$ cat config.mk
export PLATFORM = asap7
export DESIGN_NAME = n2_frf_ecc_chk_scrub_flat
export DESIGN_NICKNAME = d
export VERILOG_FILES = /design/src/rtl/n2_frf_ecc_pkg.sv /design/src/rtl/n2_frf_ecc_chk_scrub_if.sv /design/src/rtl/n2_frf_ecc_cor32.sv /design/src/rtl/n2_frf_ecc_chk_scrub.sv /design/src/flat_wrapper.sv
export SDC_FILE = /design/constraint.sdc
export NUM_CORES = 1
export LEC_CHECK = 0
export BUFFER_PORTS_ARGS = -buffer_cell BUFx2_ASAP7_75t_R
export CORE_UTILIZATION = 50
export CORNER = BC
export DETAILED_ROUTE_END_ITERATION = 8
export PLACE_DENSITY = 0.74
export SYNTH_ARGS = -nofsm -noshare
export SYNTH_HDL_FRONTEND = slang
export SYNTH_HIERARCHICAL = 1
export SYNTH_MINIMUM_KEEP_SIZE = 0
export SYNTH_SLANG_ARGS = --single-unit
$ cat constraint.sdc
# times in ps, capacitances in fF
create_clock -name l2clk -period 1260 [get_ports l2clk]
set_input_delay 252 -clock l2clk [delete_from_list [all_inputs] [get_ports l2clk]]
set_output_delay 252 -clock l2clk [all_outputs]
set_load 1 [all_outputs]
$ cat src/rtl/n2_frf_ecc_pkg.sv
// Shared constants, scrub FSM state and per-half SEC-DED helpers for the FRF read-path checker.
// Each 32b half uses a Hamming code over positions 1..38 plus an overall parity bit.
package n2_frf_ecc_pkg;

  localparam int unsigned DATA_W = 64;
  localparam int unsigned ECC_W  = 14;
  localparam int unsigned HALF_W = 32;
  localparam int unsigned HECC_W = 7;
  localparam int unsigned TID_W  = 3;
  localparam int unsigned ADDR_W = 5;

  typedef enum logic [1:0] {StIdle, StReq, StWait} scrub_st_e;

  typedef struct packed {
    logic              ue;
    logic              port;
    logic [TID_W-1:0]  tid;
    logic [ADDR_W-1:0] addr;
    logic [ECC_W-1:0]  syn;
  } err_log_t;

  // Data bits occupy the non-power-of-two positions 1..38, LSB first.
  function automatic logic [5:0] ham_syn32(input logic [HALF_W-1:0] d);
    logic [5:0] s;
    logic [5:0] k;
    s = '0;
    k = '0;
    for (int unsigned p = 1; p <= 38; p++) begin
      if ((p & (p - 1)) != 0) begin
        if (d[k[4:0]]) s = s ^ 6'(p);
        k = k + 6'd1;
      end
    end
    return s;
  endfunction

  // {overall parity, check bits[5:0]}
  function automatic logic [HECC_W-1:0] ecc_gen32(input logic [HALF_W-1:0] d);
    logic [5:0] c;
    c = ham_syn32(d);
    return {^{d, c}, c};
  endfunction

  // Returns {syn[6:0] = {parity error, hamming syndrome}, ce, ue}.
  function automatic logic [8:0] ecc_chk32(input logic [HALF_W-1:0] d,
                                           input logic [HECC_W-1:0] e);
    logic [5:0] s;
    logic       par;
    s   = ham_syn32(d) ^ e[5:0];
    par = ^{d, e};
    return {par, s, par, ~par & (s != 6'd0)};
  endfunction

endpackage

$ cat src/rtl/n2_frf_ecc_chk_scrub_if.sv
// Bus bundle between the FRF read path, the FGU, the w2 write-port mux and the error logger.
// FRF_ECC_ERR_INJECT_EN adds the error-injection inputs.
interface n2_frf_ecc_chk_scrub_if;
  import n2_frf_ecc_pkg::*;

`ifdef FRF_ECC_ERR_INJECT_EN
  logic                    inj_en;
  logic                    inj_port;
  logic [DATA_W+ECC_W-1:0] inj_mask;
`endif
  logic [TID_W-1:0]  r_tid;
  logic              r1_valid;
  logic [ADDR_W-1:0] r1_addr;
  logic              r2_valid;
  logic [ADDR_W-1:0] r2_addr;
  logic [DATA_W-1:0] frf_r1_data;
  logic [ECC_W-1:0]  frf_r1_ecc;
  logic [DATA_W-1:0] frf_r2_data;
  logic [ECC_W-1:0]  frf_r2_ecc;
  logic [DATA_W-1:0] fgu_r1_data;
  logic [DATA_W-1:0] fgu_r2_data;
  logic [1:0]        fgu_rd_vld;
  logic              frf_stall;
  logic              scr_w_req;
  logic              scr_w_gnt;
  logic [TID_W-1:0]  scr_w_tid;
  logic [ADDR_W-1:0] scr_w_addr;
  logic [1:0]        scr_w_valid;
  logic [DATA_W-1:0] scr_w_data;
  logic [ECC_W-1:0]  scr_w_ecc;
  logic              err_vld;
  logic              err_ue;
  logic              err_port;
  logic [TID_W-1:0]  err_tid;
  logic [ADDR_W-1:0] err_addr;
  logic [ECC_W-1:0]  err_syn;
  logic              err_ovf;
  logic              err_ack;

  modport master (
`ifdef FRF_ECC_ERR_INJECT_EN
    output inj_en, inj_port, inj_mask,
`endif
    output r_tid, r1_valid, r1_addr, r2_valid, r2_addr,
    output frf_r1_data, frf_r1_ecc, frf_r2_data, frf_r2_ecc, scr_w_gnt, err_ack,
    input  fgu_r1_data, fgu_r2_data, fgu_rd_vld, frf_stall,
    input  scr_w_req, scr_w_tid, scr_w_addr, scr_w_valid, scr_w_data, scr_w_ecc,
    input  err_vld, err_ue, err_port, err_tid, err_addr, err_syn, err_ovf
  );

  modport slave (
`ifdef FRF_ECC_ERR_INJECT_EN
    input  inj_en, inj_port, inj_mask,
`endif
    input  r_tid, r1_valid, r1_addr, r2_valid, r2_addr,
    input  frf_r1_data, frf_r1_ecc, frf_r2_data, frf_r2_ecc, scr_w_gnt, err_ack,
    output fgu_r1_data, fgu_r2_data, fgu_rd_vld, frf_stall,
    output scr_w_req, scr_w_tid, scr_w_addr, scr_w_valid, scr_w_data, scr_w_ecc,
    output err_vld, err_ue, err_port, err_tid, err_addr, err_syn, err_ovf
  );

endinterface

$ cat src/rtl/n2_frf_ecc_cor32.sv
// Combinational SEC-DED check and single-bit correction of one 32b half.
module n2_frf_ecc_cor32
  import n2_frf_ecc_pkg::*;
(
  input  logic [HALF_W-1:0] data_i,
  input  logic [HECC_W-1:0] ecc_i,
  output logic [HALF_W-1:0] data_o,
  output logic [HECC_W-1:0] syn_o,
  output logic              ce_o,
  output logic              ue_o
);

  logic [8:0] chk;
  logic [5:0] k;

  always_comb begin
    chk    = ecc_chk32(data_i, ecc_i);
    data_o = data_i;
    k      = '0;
    // A syndrome pointing at a check bit or the parity bit leaves the data untouched.
    for (int unsigned p = 1; p <= 38; p++) begin
      if ((p & (p - 1)) != 0) begin
        if (chk[1] && (chk[7:2] == 6'(p))) data_o[k[4:0]] = ~data_i[k[4:0]];
        k = k + 6'd1;
      end
    end
  end

  assign syn_o = chk[8:2];
  assign ce_o  = chk[1];
  assign ue_o  = chk[0];

endmodule

$ cat src/rtl/n2_frf_ecc_chk_scrub.sv
// FRF read-path ECC checker, FGU delivery, error log and write-back scrub sequencer.
// FRF_ECC_ERR_INJECT_EN enables XOR error injection ahead of the checker.
module n2_frf_ecc_chk_scrub
  import n2_frf_ecc_pkg::*;
#(
  parameter int unsigned SCRUB_WAIT = 2
) (
  input logic                   l2clk,
  input logic                   reset,
  n2_frf_ecc_chk_scrub_if.slave bus
);

  localparam int unsigned CntW = (SCRUB_WAIT > 1) ? $clog2(SCRUB_WAIT) : 1;

  logic [1:0]             rd_vld_q;
  logic [1:0][ADDR_W-1:0] rd_addr_q;
  logic [TID_W-1:0]       rd_tid_q;
  logic [1:0][DATA_W-1:0] chk_data, cor_data, fgu_data_q;
  logic [1:0][ECC_W-1:0]  chk_ecc, syn;
  logic [1:0][1:0]        h_ce, h_ue;
  logic [1:0]             p_ce, p_ue, p_err, fgu_vld_q;

  always_ff @(posedge l2clk) begin
    if (reset) begin
      rd_vld_q  <= '0;
      rd_addr_q <= '0;
      rd_tid_q  <= '0;
    end else begin
      rd_vld_q  <= {bus.r2_valid, bus.r1_valid};
      rd_addr_q <= {bus.r2_addr, bus.r1_addr};
      rd_tid_q  <= bus.r_tid;
    end
  end

`ifdef FRF_ECC_ERR_INJECT_EN
  logic inj_done_q, inj_act;
  assign inj_act = bus.inj_en & ~inj_done_q;

  always_comb begin
    {chk_ecc[0], chk_data[0]} = {bus.frf_r1_ecc, bus.frf_r1_data};
    {chk_ecc[1], chk_data[1]} = {bus.frf_r2_ecc, bus.frf_r2_data};
    if (inj_act && bus.inj_port) begin
      {chk_ecc[1], chk_data[1]} = {bus.frf_r2_ecc, bus.frf_r2_data} ^ bus.inj_mask;
    end else if (inj_act) begin
      {chk_ecc[0], chk_data[0]} = {bus.frf_r1_ecc, bus.frf_r1_data} ^ bus.inj_mask;
    end
  end

  // One-shot: stays spent until inj_en is dropped.
  always_ff @(posedge l2clk) begin
    if (reset || !bus.inj_en)                   inj_done_q <= 1'b0;
    else if (inj_act && rd_vld_q[bus.inj_port]) inj_done_q <= 1'b1;
  end
`else
  assign chk_data = {bus.frf_r2_data, bus.frf_r1_data};
  assign chk_ecc  = {bus.frf_r2_ecc, bus.frf_r1_ecc};
`endif

  for (genvar p = 0; p < 2; p++) begin : g_port
    for (genvar h = 0; h < 2; h++) begin : g_half
      n2_frf_ecc_cor32 u_cor (
        .data_i (chk_data[p][h*HALF_W +: HALF_W]),
        .ecc_i  (chk_ecc[p][h*HECC_W +: HECC_W]),
        .data_o (cor_data[p][h*HALF_W +: HALF_W]),
        .syn_o  (syn[p][h*HECC_W +: HECC_W]),
        .ce_o   (h_ce[p][h]),
        .ue_o   (h_ue[p][h])
      );
    end
    assign p_ue[p] = rd_vld_q[p] & (|h_ue[p]);
    assign p_ce[p] = rd_vld_q[p] & ~(|h_ue[p]) & (|h_ce[p]);
  end
  assign p_err = p_ce | p_ue;

  always_ff @(posedge l2clk) begin
    if (reset) begin
      fgu_vld_q  <= '0;
      fgu_data_q <= '0;
    end else begin
      fgu_vld_q <= rd_vld_q & ~p_ue;
      for (int p = 0; p < 2; p++) begin
        if (rd_vld_q[p]) fgu_data_q[p] <= cor_data[p];
      end
    end
  end

  // Scrub sequencer; the buffer is only refilled from IDLE so it doubles as the empty flag.
  scrub_st_e         state_q, state_d;
  logic [CntW-1:0]   cnt_q, cnt_d;
  logic              scr_load, scr_sel, scr_req;
  logic [TID_W-1:0]  buf_tid_q;
  logic [ADDR_W-1:0] buf_addr_q;
  logic [DATA_W-1:0] buf_data_q;
  logic [ECC_W-1:0]  buf_ecc_q, scr_ecc_new;

  assign scr_sel     = ~p_ce[0];
  assign scr_ecc_new = {ecc_gen32(cor_data[scr_sel][DATA_W-1:HALF_W]),
                        ecc_gen32(cor_data[scr_sel][HALF_W-1:0])};

  always_comb begin
    state_d  = state_q;
    cnt_d    = cnt_q;
    scr_load = 1'b0;
    unique case (state_q)
      StIdle: begin
        if (|p_ce) begin
          scr_load = 1'b1;
          state_d  = StReq;
        end
      end
      StReq: begin
        if (bus.scr_w_gnt) begin
          state_d = StWait;
          cnt_d   = CntW'(SCRUB_WAIT - 1);
        end
      end
      StWait: begin
        if (cnt_q == '0) state_d = StIdle;
        else             cnt_d   = cnt_q - CntW'(1);
      end
      default: state_d = StIdle;
    endcase
  end

  always_ff @(posedge l2clk) begin
    if (reset) begin
      state_q    <= StIdle;
      cnt_q      <= '0;
      buf_tid_q  <= '0;
      buf_addr_q <= '0;
      buf_data_q <= '0;
      buf_ecc_q  <= '0;
    end else begin
      state_q <= state_d;
      cnt_q   <= cnt_d;
      if (scr_load) begin
        buf_tid_q  <= rd_tid_q;
        buf_addr_q <= rd_addr_q[scr_sel];
        buf_data_q <= cor_data[scr_sel];
        buf_ecc_q  <= scr_ecc_new;
      end
    end
  end

  // Error log: UE beats CE, then port 1 beats port 2; everything not captured is an overflow.
  err_log_t log_q, log_d;
  logic     log_vld_q, log_vld_d, ovf_q, ovf_d, esel;

  always_comb begin
    esel      = p_ue[0] ? 1'b0 : (p_ue[1] ? 1'b1 : ~p_ce[0]);
    log_vld_d = log_vld_q & ~bus.err_ack;
    ovf_d     = ovf_q & ~bus.err_ack;
    log_d     = bus.err_ack ? '0 : log_q;
    if (|p_err) begin
      if (!log_vld_q || bus.err_ack) begin
        log_vld_d = 1'b1;
        ovf_d     = &p_err;
        log_d     = '{ue: p_ue[esel], port: esel, tid: rd_tid_q, addr: rd_addr_q[esel],
                      syn: syn[esel]};
      end else begin
        ovf_d = 1'b1;
      end
    end
  end

  always_ff @(posedge l2clk) begin
    if (reset) begin
      log_q     <= '0;
      log_vld_q <= 1'b0;
      ovf_q     <= 1'b0;
    end else begin
      log_q     <= log_d;
      log_vld_q <= log_vld_d;
      ovf_q     <= ovf_d;
    end
  end

  assign scr_req         = (state_q == StReq);
  assign bus.frf_stall   = (state_q != StIdle);
  assign bus.scr_w_req   = scr_req;
  assign bus.scr_w_tid   = scr_req ? buf_tid_q : '0;
  assign bus.scr_w_addr  = scr_req ? buf_addr_q : '0;
  assign bus.scr_w_valid = {2{scr_req}};
  assign bus.scr_w_data  = scr_req ? buf_data_q : '0;
  assign bus.scr_w_ecc   = scr_req ? buf_ecc_q : '0;
  assign bus.fgu_r1_data = fgu_data_q[0];
  assign bus.fgu_r2_data = fgu_data_q[1];
  assign bus.fgu_rd_vld  = fgu_vld_q;
  assign bus.err_vld     = log_vld_q;
  assign bus.err_ue      = log_q.ue;
  assign bus.err_port    = log_q.port;
  assign bus.err_tid     = log_q.tid;
  assign bus.err_addr    = log_q.addr;
  assign bus.err_syn     = log_q.syn;
  assign bus.err_ovf     = ovf_q;

endmodule
$ cat src/flat_wrapper.sv
// flat-port wrapper written by rule: the top's interface ports become plain ports
module n2_frf_ecc_chk_scrub_flat import n2_frf_ecc_pkg::*;
#(
  parameter int unsigned SCRUB_WAIT = 2
)
  (l2clk, reset, bus_r_tid, bus_r1_valid, bus_r1_addr, bus_r2_valid, bus_r2_addr, bus_frf_r1_data, bus_frf_r1_ecc, bus_frf_r2_data, bus_frf_r2_ecc, bus_scr_w_gnt, bus_err_ack, bus_fgu_r1_data, bus_fgu_r2_data, bus_fgu_rd_vld, bus_frf_stall, bus_scr_w_req, bus_scr_w_tid, bus_scr_w_addr, bus_scr_w_valid, bus_scr_w_data, bus_scr_w_ecc, bus_err_vld, bus_err_ue, bus_err_port, bus_err_tid, bus_err_addr, bus_err_syn, bus_err_ovf);
  n2_frf_ecc_chk_scrub_if bus_i ();
  input logic l2clk;
  input logic reset;
  input wire logic [$bits(bus_i.r_tid)-1:0] bus_r_tid;
  input wire logic [$bits(bus_i.r1_valid)-1:0] bus_r1_valid;
  input wire logic [$bits(bus_i.r1_addr)-1:0] bus_r1_addr;
  input wire logic [$bits(bus_i.r2_valid)-1:0] bus_r2_valid;
  input wire logic [$bits(bus_i.r2_addr)-1:0] bus_r2_addr;
  input wire logic [$bits(bus_i.frf_r1_data)-1:0] bus_frf_r1_data;
  input wire logic [$bits(bus_i.frf_r1_ecc)-1:0] bus_frf_r1_ecc;
  input wire logic [$bits(bus_i.frf_r2_data)-1:0] bus_frf_r2_data;
  input wire logic [$bits(bus_i.frf_r2_ecc)-1:0] bus_frf_r2_ecc;
  input wire logic [$bits(bus_i.scr_w_gnt)-1:0] bus_scr_w_gnt;
  input wire logic [$bits(bus_i.err_ack)-1:0] bus_err_ack;
  output wire logic [$bits(bus_i.fgu_r1_data)-1:0] bus_fgu_r1_data;
  output wire logic [$bits(bus_i.fgu_r2_data)-1:0] bus_fgu_r2_data;
  output wire logic [$bits(bus_i.fgu_rd_vld)-1:0] bus_fgu_rd_vld;
  output wire logic [$bits(bus_i.frf_stall)-1:0] bus_frf_stall;
  output wire logic [$bits(bus_i.scr_w_req)-1:0] bus_scr_w_req;
  output wire logic [$bits(bus_i.scr_w_tid)-1:0] bus_scr_w_tid;
  output wire logic [$bits(bus_i.scr_w_addr)-1:0] bus_scr_w_addr;
  output wire logic [$bits(bus_i.scr_w_valid)-1:0] bus_scr_w_valid;
  output wire logic [$bits(bus_i.scr_w_data)-1:0] bus_scr_w_data;
  output wire logic [$bits(bus_i.scr_w_ecc)-1:0] bus_scr_w_ecc;
  output wire logic [$bits(bus_i.err_vld)-1:0] bus_err_vld;
  output wire logic [$bits(bus_i.err_ue)-1:0] bus_err_ue;
  output wire logic [$bits(bus_i.err_port)-1:0] bus_err_port;
  output wire logic [$bits(bus_i.err_tid)-1:0] bus_err_tid;
  output wire logic [$bits(bus_i.err_addr)-1:0] bus_err_addr;
  output wire logic [$bits(bus_i.err_syn)-1:0] bus_err_syn;
  output wire logic [$bits(bus_i.err_ovf)-1:0] bus_err_ovf;
  assign bus_i.r_tid = bus_r_tid;
  assign bus_i.r1_valid = bus_r1_valid;
  assign bus_i.r1_addr = bus_r1_addr;
  assign bus_i.r2_valid = bus_r2_valid;
  assign bus_i.r2_addr = bus_r2_addr;
  assign bus_i.frf_r1_data = bus_frf_r1_data;
  assign bus_i.frf_r1_ecc = bus_frf_r1_ecc;
  assign bus_i.frf_r2_data = bus_frf_r2_data;
  assign bus_i.frf_r2_ecc = bus_frf_r2_ecc;
  assign bus_i.scr_w_gnt = bus_scr_w_gnt;
  assign bus_i.err_ack = bus_err_ack;
  assign bus_fgu_r1_data = bus_i.fgu_r1_data;
  assign bus_fgu_r2_data = bus_i.fgu_r2_data;
  assign bus_fgu_rd_vld = bus_i.fgu_rd_vld;
  assign bus_frf_stall = bus_i.frf_stall;
  assign bus_scr_w_req = bus_i.scr_w_req;
  assign bus_scr_w_tid = bus_i.scr_w_tid;
  assign bus_scr_w_addr = bus_i.scr_w_addr;
  assign bus_scr_w_valid = bus_i.scr_w_valid;
  assign bus_scr_w_data = bus_i.scr_w_data;
  assign bus_scr_w_ecc = bus_i.scr_w_ecc;
  assign bus_err_vld = bus_i.err_vld;
  assign bus_err_ue = bus_i.err_ue;
  assign bus_err_port = bus_i.err_port;
  assign bus_err_tid = bus_i.err_tid;
  assign bus_err_addr = bus_i.err_addr;
  assign bus_err_syn = bus_i.err_syn;
  assign bus_err_ovf = bus_i.err_ovf;
  n2_frf_ecc_chk_scrub #(.SCRUB_WAIT(SCRUB_WAIT)) u_core (.l2clk(l2clk), .reset(reset), .bus(bus_i));
endmodule
[Yosys cells after proc, flatten, opt, wreduce, memory -nomap -nowiden]
Cells that the tools add are included.
Operators by class
  bitwise gates (word level): 341
  $lt $le $gt $ge: 2
  equal/unequal tests: 133
  reductions and logical operators: 152
  $add $sub $neg: 1
  multiplexer cells: 352
Operator list (count)
  $mux 5: 95
  $eq 6x5->1 const B: 60
  $not 3->3: 78
  $mux 6: 36
  $mux 64: 3
  $eq 6x4->1 const B: 28
  $mux 4: 42
  $reduce_xor 39->1: 4
  $eq 6x6->1 const B: 24
  $mux 1: 140
  $not 1->1: 136
  $logic_and 1x1->1: 128
  $not 2->2: 61
  $not 4->4: 30
  $reduce_xor 38->1: 2
  $eq 6x3->1 const B: 12
  $mux 24: 3
  $mux 3: 19
  $mux 14: 3
  $not 5->5: 6
  $eq 6x2->1 const B: 4
  $not 1->2: 12
  $reduce_bool 6->1: 4
  $xor 6x6->6: 4
  19 further kinds: 47
Storage, ports and cells
  output and inout port bits: 246
  bits in registers: 260
  input port bits: 175
  logic and storage cells: 1001

[Longest topological paths before layout]
Gate-level depths: netlist of run 1.
  word-level depth: 137
  gate-level depth with buffers: 22

[Hierarchy]
The synthesis of run 1 kept the hierarchy.
By module, submodules not included
  n2_frf_ecc_chk_scrub: area an instance 216.790 um2, cells an instance 1712, times used 1, sequential area each 75.816 um2
  n2_frf_ecc_cor32 (u_core.g_port[0].g_half[1].u_cor ...): area an instance 23.853 um2, cells an instance 164, times used 3, sequential area each 0.000 um2
  n2_frf_ecc_cor32 (u_core.g_port[0].g_half[0].u_cor): area an instance 26.171 um2, cells an instance 180, times used 1, sequential area each 0.000 um2

[Worst setup path before layout of run 1]
Ideal clock, no wire load.
  kind: input port to flip-flop
  start: input port bus_frf_r1_data[14]
  end: register u_core.buf_ecc_q[13]
  library setup time: 15.2 ps
  stages: 20
  slack: 544.8 ps
  arrival: 700.0 ps
  cell sequence: XNOR2x2 XOR2x2 XNOR2x1 XNOR2x1 XNOR2x2 INVx3 OR2x2 OR4x1 AND2x2 OR3x2 BUFx2 OR4x1 OA211x2 XNOR2x2 XNOR2x2 XOR2x2 AND3x1 AO211x2 AND3x1 OA31x2
RTL lines
  start: declaration: RTL line flat_wrapper.sv:15  | input wire logic [$bits(bus_i.frf_r1_data)-1:0] bus_frf_r1_data;
  end signal: assignment: RTL line n2_frf_ecc_chk_scrub.sv:140  | buf_ecc_q <= scr_ecc_new;
  end: declaration: RTL line n2_frf_ecc_chk_scrub.sv:94  | logic [ECC_W-1:0] buf_ecc_q, scr_ecc_new;

==> results of run 1 <==
-- worst max-delay path, delay by kind of cell --
family	cells	cell delay, ps
XOR/XNOR	6	187
AND/OR/NAND/NOR	3	180
AO/OA/AOI/OAI	2	129
buffers and inverters	2	60
-- metal layers --
layer  vias up  global-route usage (%)  wire length [um]  share of wire [%]
M6           0                       0                 0                  0
M7           -                       0                 0                  0
M2       12500                    34.1              3200                 38
M4         268                    4.90              1290                 15
M1        8115                       -                 -                  -
M5           4                    2.38               233                2.7
M3        2014                    24.6              3800                 45
-- cell usage in the layout (no fill, tap or decap), types with 2 or more instances in the layout --
cell type	instances
BUFx2_ASAP7_75t_R	425
DFFHQNx1_ASAP7_75t_R	258
NAND2x1_ASAP7_75t_R	255
XNOR2x2_ASAP7_75t_R	251
OA211x2_ASAP7_75t_R	240
XNOR2x1_ASAP7_75t_R	236
INVx1_ASAP7_75t_R	195
OR4x1_ASAP7_75t_R	122
AO21x1_ASAP7_75t_R	113
NOR2x1_ASAP7_75t_R	105
XOR2x2_ASAP7_75t_R	90
AND3x1_ASAP7_75t_R	87
AND2x2_ASAP7_75t_R	47
OR3x1_ASAP7_75t_R	38
AOI211x1_ASAP7_75t_R	29
OA21x2_ASAP7_75t_R	24
AOI21x1_ASAP7_75t_R	24
XOR2x1_ASAP7_75t_R	24
OR2x2_ASAP7_75t_R	15
BUFx16f_ASAP7_75t_R	14
NAND2x2_ASAP7_75t_R	14
AND4x1_ASAP7_75t_R	13
INVx3_ASAP7_75t_R	9
OR2x6_ASAP7_75t_R	6
BUFx3_ASAP7_75t_R	6
BUFx8_ASAP7_75t_R	3
OR3x2_ASAP7_75t_R	3
OAI21x1_ASAP7_75t_R	3
AO211x2_ASAP7_75t_R	3
AND3x4_ASAP7_75t_R	3
INVx2_ASAP7_75t_R	3
BUFx4f_ASAP7_75t_R	2
INVx6_ASAP7_75t_R	2
AO21x2_ASAP7_75t_R	2
OAI22x1_ASAP7_75t_R	2
BUFx6f_ASAP7_75t_R	2
DFFHQNx3_ASAP7_75t_R	2
-- cell usage after synthesis (2+ instances only) --
master	number	area, um2
AND2x2_ASAP7_75t_R	47	4.11
AND3x1_ASAP7_75t_R	87	7.61
AND3x4_ASAP7_75t_R	3	0.612
AND4x1_ASAP7_75t_R	13	1.33
AO211x2_ASAP7_75t_R	3	0.700
AO21x1_ASAP7_75t_R	114	9.97
AOI211x1_ASAP7_75t_R	29	5.07
AOI21x1_ASAP7_75t_R	24	2.80
BUFx2_ASAP7_75t_R	136	9.91
BUFx3_ASAP7_75t_R	12	1.05
BUFx6f_ASAP7_75t_R	12	1.75
DFFHQNx1_ASAP7_75t_R	260	75.8
INVx1_ASAP7_75t_R	196	8.57
INVx2_ASAP7_75t_R	3	0.175
INVx3_ASAP7_75t_R	8	0.583
NAND2x1_ASAP7_75t_R	257	22.5
NAND2x2_ASAP7_75t_R	12	1.75
NOR2x1_ASAP7_75t_R	105	9.19
NOR3x1_ASAP7_75t_R	2	0.321
OA211x2_ASAP7_75t_R	240	28.0
OA21x2_ASAP7_75t_R	24	2.45
OAI21x1_ASAP7_75t_R	3	0.350
OAI22x1_ASAP7_75t_R	2	0.292
OR2x2_ASAP7_75t_R	15	1.31
OR2x6_ASAP7_75t_R	6	1.05
OR3x1_ASAP7_75t_R	38	3.32
OR3x2_ASAP7_75t_R	3	0.306
OR4x1_ASAP7_75t_R	122	12.5
XNOR2x1_ASAP7_75t_R	236	41.3
XNOR2x2_ASAP7_75t_R	251	40.3
XOR2x1_ASAP7_75t_R	24	4.20
XOR2x2_ASAP7_75t_R	90	14.4
-- through the flow --
step / util [%] / instances
after global placement: 54.6 / 2836
after CTS: 55.6 / 2864
after global routing: 55.6 / 2864
final: 55.6 / 2864
after floorplan: - / 2384
after detailed placement: 54.6 / 2836
-- cell families (layout without fill, tap and decap cells) --
| logic type | Yosys count | in the layout | share of synthesized area, % |
|---|---|---|---|
| and+or+nand+nor | 712 | 712 | 21.0 |
| xor gates and xnor gates | 601 | 601 | 31.9 |
| AOI/OAI and AO/OA | 443 | 443 | 16.0 |
| buffers and inverters | 368 | 664 | 7.05 |
| DFF | 260 | 260 | 24.1 |
-- layout make-up --
class,instances,area [um2]
fill,3166,276
multi-input combinational,1756,217
clock inverter,3,0.365
timing repair buffer,428,31.4
clock buffer,25,5.85
sequential,260,75.9
tap,184,5.37
inverter,208,9.48
-- state kept, by name, summed over array words and instances, names as in the netlist --
signal                  flops
u_core/bus.err_port         1
u_core/bus.err_ue           1
u_core/bus.err_tid          3
u_core/rd_tid_q             3
u_core/state_q              2
u_core/bus.err_ovf          1
u_core/cnt_q                1
u_core/buf_ecc_q           14
u_core/bus.fgu_r2_data     64
u_core/bus.err_addr         5
u_core/rd_vld_q             2
u_core/buf_addr_q           5
u_core/bus.err_syn         14
u_core/bus.err_vld          1
u_core/bus.fgu_r1_data     64
u_core/buf_data_q          64
u_core/buf_tid_q            3
u_core/rd_addr_q           10
u_core/bus.fgu_rd_vld       2
-- power groups by stage --
stage / sequential [mW] / clock (mW) / combinational, mW
5_1_grt: 0.422 / 0.255 / 2.22
4_1_cts: 0.421 / 0.247 / 2.13
2_1_floorplan: 0.424 / 0 / 1.98
3_3_place_gp: 0.430 / 0 / 2.10
3_5_place_dp: 0.430 / 0 / 2.13
6_report: 0.421 / 0.247 / 2.17
-- worst paths after layout --
path,from,endpoint,slack (ps),cells past startpoint
max,bus_frf_r1_data[48],u_core/buf_data_q[30]$_SDFFE_PP0P_,375,13
min,u_core/buf_addr_q[2]$_SDFFE_PP0P_,u_core/buf_addr_q[2]$_SDFFE_PP0P_,42,1
max reg2reg,u_core/rd_vld_q[0]$_SDFF_PP0_,u_core/buf_data_q[30]$_SDFFE_PP0P_,750,5
min reg2reg,u_core/buf_addr_q[2]$_SDFFE_PP0P_,u_core/buf_addr_q[2]$_SDFFE_PP0P_,42,1
==> flow_summary.yaml, run 1 <==
run_status:
  status: "finished, final reports clean"
sta:
  fin_ws_ps: 375
  unrepaired_setup_endpoints_after_global_routing: "no"
  fin_crit_sh_pct: 70.2
  worst_slew_pin_slew_ps: 262
  maxSlewViolCount: 0
  fin_skew_ps: 5.94
  timing.hold.ws_ps: 42.4
  fin_tns_setup_ps: 0
  slew-limit-headroom_pct: 18.0
  report.final.setup_viol: 0
  timing.final.hold_violations: 0
  fmax_mhz: 1130
  min_period_ps: 885
place:
  gp_routability_congestion: 0.620
  pre_cts_slack_ps: 358
  post_dp_cell_area_um2: 339
  detailed_place_hpwl_um: 6750
  io_buffers: 420
grt:
  first_pass_grt_wire_length_um: 12300
  globalRouteOverflowTotal: 0
  grt_max_degree: 131
  first_global_vias: 20300
  globalRouteTotalUtil_pct: 13.5
clocking:
  cts_buffer_depth: 3
  insertion_delay_ps: 66
  ctsHoldBuffers: 0
  cts_made_buffers: 16
  clock_tree.htree_level_count: 1
  cts_num_sinks: 260
  cts_resized: 0
  ctsRootBufferMaster: "BUFx8_ASAP7_75t_R"
  cts_tree: "built"
  clkTransAtPathRegs_ps: 13
  postCtsSetupBuffers: 0
synthesis:
  synth_seq_cells: 260
  proportion_of_register_bits_with_asynchronous_set_or_reset_after_synthesis_pct: 0
  yosys_most_used_dff: "DFFHQNx1_ASAP7_75t_R"
  seq_area_frac_synth_pct: 24.1
  postSynthCellCount: 2384
  post_synth_instance_area_um2: 315
  yosysWarnings: 37
  postSynthAreaPerCell_um2: 0.132
  netlist-cell-type-count: 39
  synth.net_count: 2559
route:
  post-route-drc-count: 0
  num_vias: 22900
  avgRoutedWirePerCell_um: 2.98
  first_iter_violations: 686
  wirelength_um: 8530
  firstDrtPassIters: 9
  drt-vias-per-instance: 8.01
  antenna_left: 0
worst_setup_path:
  worst_ep_required_time_ps: 1314
  crit_path_top_delay_cell: "NAND2x2_ASAP7_75t_R"
  critPathKind: "in -> reg"
  critPathMostFrequentCell: "XNOR2x1_ASAP7_75t_R"
  cp_data_arrival_time_ps: 938
  cpPeakStageDelay_ps: 107
  crit_path_cell_trace: "BUFx2 > XOR2x2 > XNOR2x2 > XNOR2x1 > XNOR2x1 > XNOR2x1 > XNOR2x1 > AND2x2 > NOR3x2 > NAND2x2 > AO21x2 > BUFx6f > OA211x2"
  cp_max_fo: 85
  worstSetupEndpointType: "flip-flop"
  timing.critical_path.from_type: "input port"
cells_and_area:
  num_antenna_cells: 0
  nNetsFinal: 2845
  area_growth_pct: 9.74
  fin_area_um2: 345
  fraction_of_layout_cells_with_a_size_suffix_above_1_pct: 43.7
floorplanning:
  die_height_um: 27.1
  die_area_um2: 733
  initial_utilization_pct: 50.6
  coreArea_um2: 621
  design.portCount: 421
  floorplan.rows: 92
  die_width_um: 27.1
power:
  total_leakage_power_nw: 241
  netSwitchingFraction_pct: 46.1
  cellPowerDensity_nw_per_um2: 8210
  p_total_mw: 2.83
  power.share.combinational_pct: 76.5
  p_switching_mw: 1.31
  pwr-share-seq_pct: 14.8
  clockPowerShare_pct: 8.7
  vdd_ir_drop_max_uv: 4270
  internal_power_contribution_mw: 1.53
job:
  timing.max_cap.violations: 0
min_path:
  min_path_type: "reg -> reg"
Note: power is estimated with default switching activity, not from simulation.
==> run 2: changes to the inputs <==
Settings changed: PLACE_DENSITY 0.74 to 0.76.
Clock period 1260 ps to 810 ps, I/O delays scaled along.
==> run 2 against run 1 <==
  * Power grew 55%
  * Cell count grew 0.35%
  * Sequential share of layout area shrank 0.13 points
  * Worst hold slack gained 0.14 ps
  * Sequential power grew 56%
  * Sequential cell count is the same
  * Clock skew shrank 0.57 ps
  * Cell area grew 0.61%
  * Combinational power grew 54%
  * Register-to-register slack lost 420 ps
  * Critical path type unchanged
  * Largest power group unchanged
==> flow_summary.yaml, run 2 (same netlist as run 1, synthesis figures left out) <==
run_status:
  status: "finished, final reports clean"
grt:
  globalRouteTotalUtil_pct: 13.4
  globalRouteOverflowTotal: 0
  first_global_vias: 20500
  grt_max_degree: 136
  first_pass_grt_wire_length_um: 12300
clocking:
  cts_tree: "built"
  cts_buffer_depth: 3
  ctsRootBufferMaster: "BUFx8_ASAP7_75t_R"
  cts_resized: 0
  clkTransAtPathRegs_ps: 14
  ctsHoldBuffers: 0
  cts_made_buffers: 16
  clock_tree.htree_level_count: 1
  cts_num_sinks: 260
  postCtsSetupBuffers: 0
  insertion_delay_ps: 65
sta:
  timing.final.hold_violations: 0
  fin_crit_sh_pct: 78.4
  maxSlewViolCount: 0
  report.final.setup_viol: 0
  slew-limit-headroom_pct: 35.9
  unrepaired_setup_endpoints_after_global_routing: "no"
  min_period_ps: 635
  fmax_mhz: 1570
  fin_tns_setup_ps: 0
  fin_skew_ps: 5.37
  worst_slew_pin_slew_ps: 205
route:
  first_iter_violations: 692
  num_vias: 23100
  wirelength_um: 8490
  post-route-drc-count: 0
  drt-vias-per-instance: 8.04
  firstDrtPassIters: 4
  antenna_left: 0
  avgRoutedWirePerCell_um: 2.95
cells_and_area:
  nNetsFinal: 2856
  fin_area_um2: 347
  layout_common_cells: "BUFx2_ASAP7_75t_R, DFFHQNx1_ASAP7_75t_R, NAND2x1_ASAP7_75t_R"
  final_common_cell: "BUFx2_ASAP7_75t_R"
  area_growth_pct: 10.4
  num_antenna_cells: 0
  fraction_of_layout_cells_with_a_size_suffix_above_1_pct: 43.9
worst_setup_path:
  timing.critical_path.from_type: "input port"
  rr_worst_depth: 11
  worstSetupEndpointType: "flip-flop"
  worst_ep_required_time_ps: 865
  cpPeakStageDelay_ps: 48
  crit_path_top_delay_cell: "OR2x2_ASAP7_75t_R"
  critPathKind: "in -> reg"
  cp_data_arrival_time_ps: 691
  cp_max_fo: 42
  crit_path_cell_trace: "BUFx2 > XOR2x2 > XNOR2x2 > XNOR2x1 > XNOR2x1 > NAND2x1 > AND2x2 > XNOR2x2 > INVx1 > OR2x2 > BUFx6f > AND3x1 > OR4x1 > AO221x1 > OA211x2 > OR3x2 > NAND3x1 > AO211x2 > AND3x1 > OA31x2"
place:
  io_buffers: 420
  detailed_place_hpwl_um: 6800
  post_dp_cell_area_um2: 340
  gp_routability_congestion: 0.625
floorplanning:
  coreArea_um2: 621
  die_width_um: 27.1
  design.portCount: 421
  die_area_um2: 733
  die_height_um: 27.1
  initial_utilization_pct: 50.6
  floorplan.rows: 92
job:
  timing.max_cap.violations: 0
power:
  cellPowerDensity_nw_per_um2: 12700
  total_leakage_power_nw: 243
  vdd_ir_drop_max_uv: 10200
min_path:
  min_path_type: "reg -> reg"
  hold_path_cell_cnt: 1
==> run 2: cell count changes in the layout (fill, tap and decap cells not counted), sizes merged <==
cell and delta:
BUF +8, CKINVDC +2
==> run 2: worst paths after layout <==
kind / startpoint / endpoint / slack (ps)
max reg2reg: u_core/rd_vld_q[0]$_SDFF_PP0_ / u_core/buf_ecc_q[13]$_SDFFE_PP0P_ / 332
max: bus_frf_r1_data[24] / u_core/buf_ecc_q[13]$_SDFFE_PP0P_ / 175
min reg2reg: u_core/buf_addr_q[3]$_SDFFE_PP0P_ / u_core/buf_addr_q[3]$_SDFFE_PP0P_ / 43
min: u_core/buf_addr_q[3]$_SDFFE_PP0P_ / u_core/buf_addr_q[3]$_SDFFE_PP0P_ / 43
==> run 2: through the flow <==
stage / power, mW / std cells / utilization (%) / hold slack, ps / worst slack (ps)
after floorplan: 3.74 / 2384 / - / 40.5 / 185
after global placement: 3.94 / 2846 / 54.8 / 42.0 / 124
after detailed placement: 3.97 / 2846 / 54.8 / 42.2 / 119
after CTS: 4.36 / 2873 / 55.9 / 42.5 / 192
after global routing: 4.51 / 2874 / 55.9 / 43.5 / 170
final: 4.39 / 2874 / 55.9 / 42.6 / 175
==> run 2: layout make-up <==
type                       count  area, um2
clock inverter                 5       1.04
sequential                   260       75.9
timing repair buffer         439       32.9
fill                        3063        274
tap                          184       5.37
inverter                     208       9.48
clock buffer                  22       5.86
multi-input combinational   1756        217
==> run 2: critical path: cells and delay by family <==
kind            cells  cell delay [ps]
compound gates      4              100
xor+xnor            5              123
buf+inv             3               62
simple gates        8              213
==> run 2: power breakdown <==
| part | total [mW] | internal, mW | switching (mW) |
|---|---|---|---|
| combinational | 3.34 | 1.55 | 1.79 |
| sequential | 0.655 | 0.605 | 0.0499 |
| clock | 0.400 | 0.209 | 0.191 |
| total | 4.39 | 2.36 | 2.03 |
==> run 2: routing by layer <==
metal	share of wire (%)	track usage, %	routed length [um]
M2	38	34.3	3190
M5	3.3	2.50	282
M3	44	24.2	3730
M7	0	0	0
M4	15	4.62	1290
M6	0	0	0
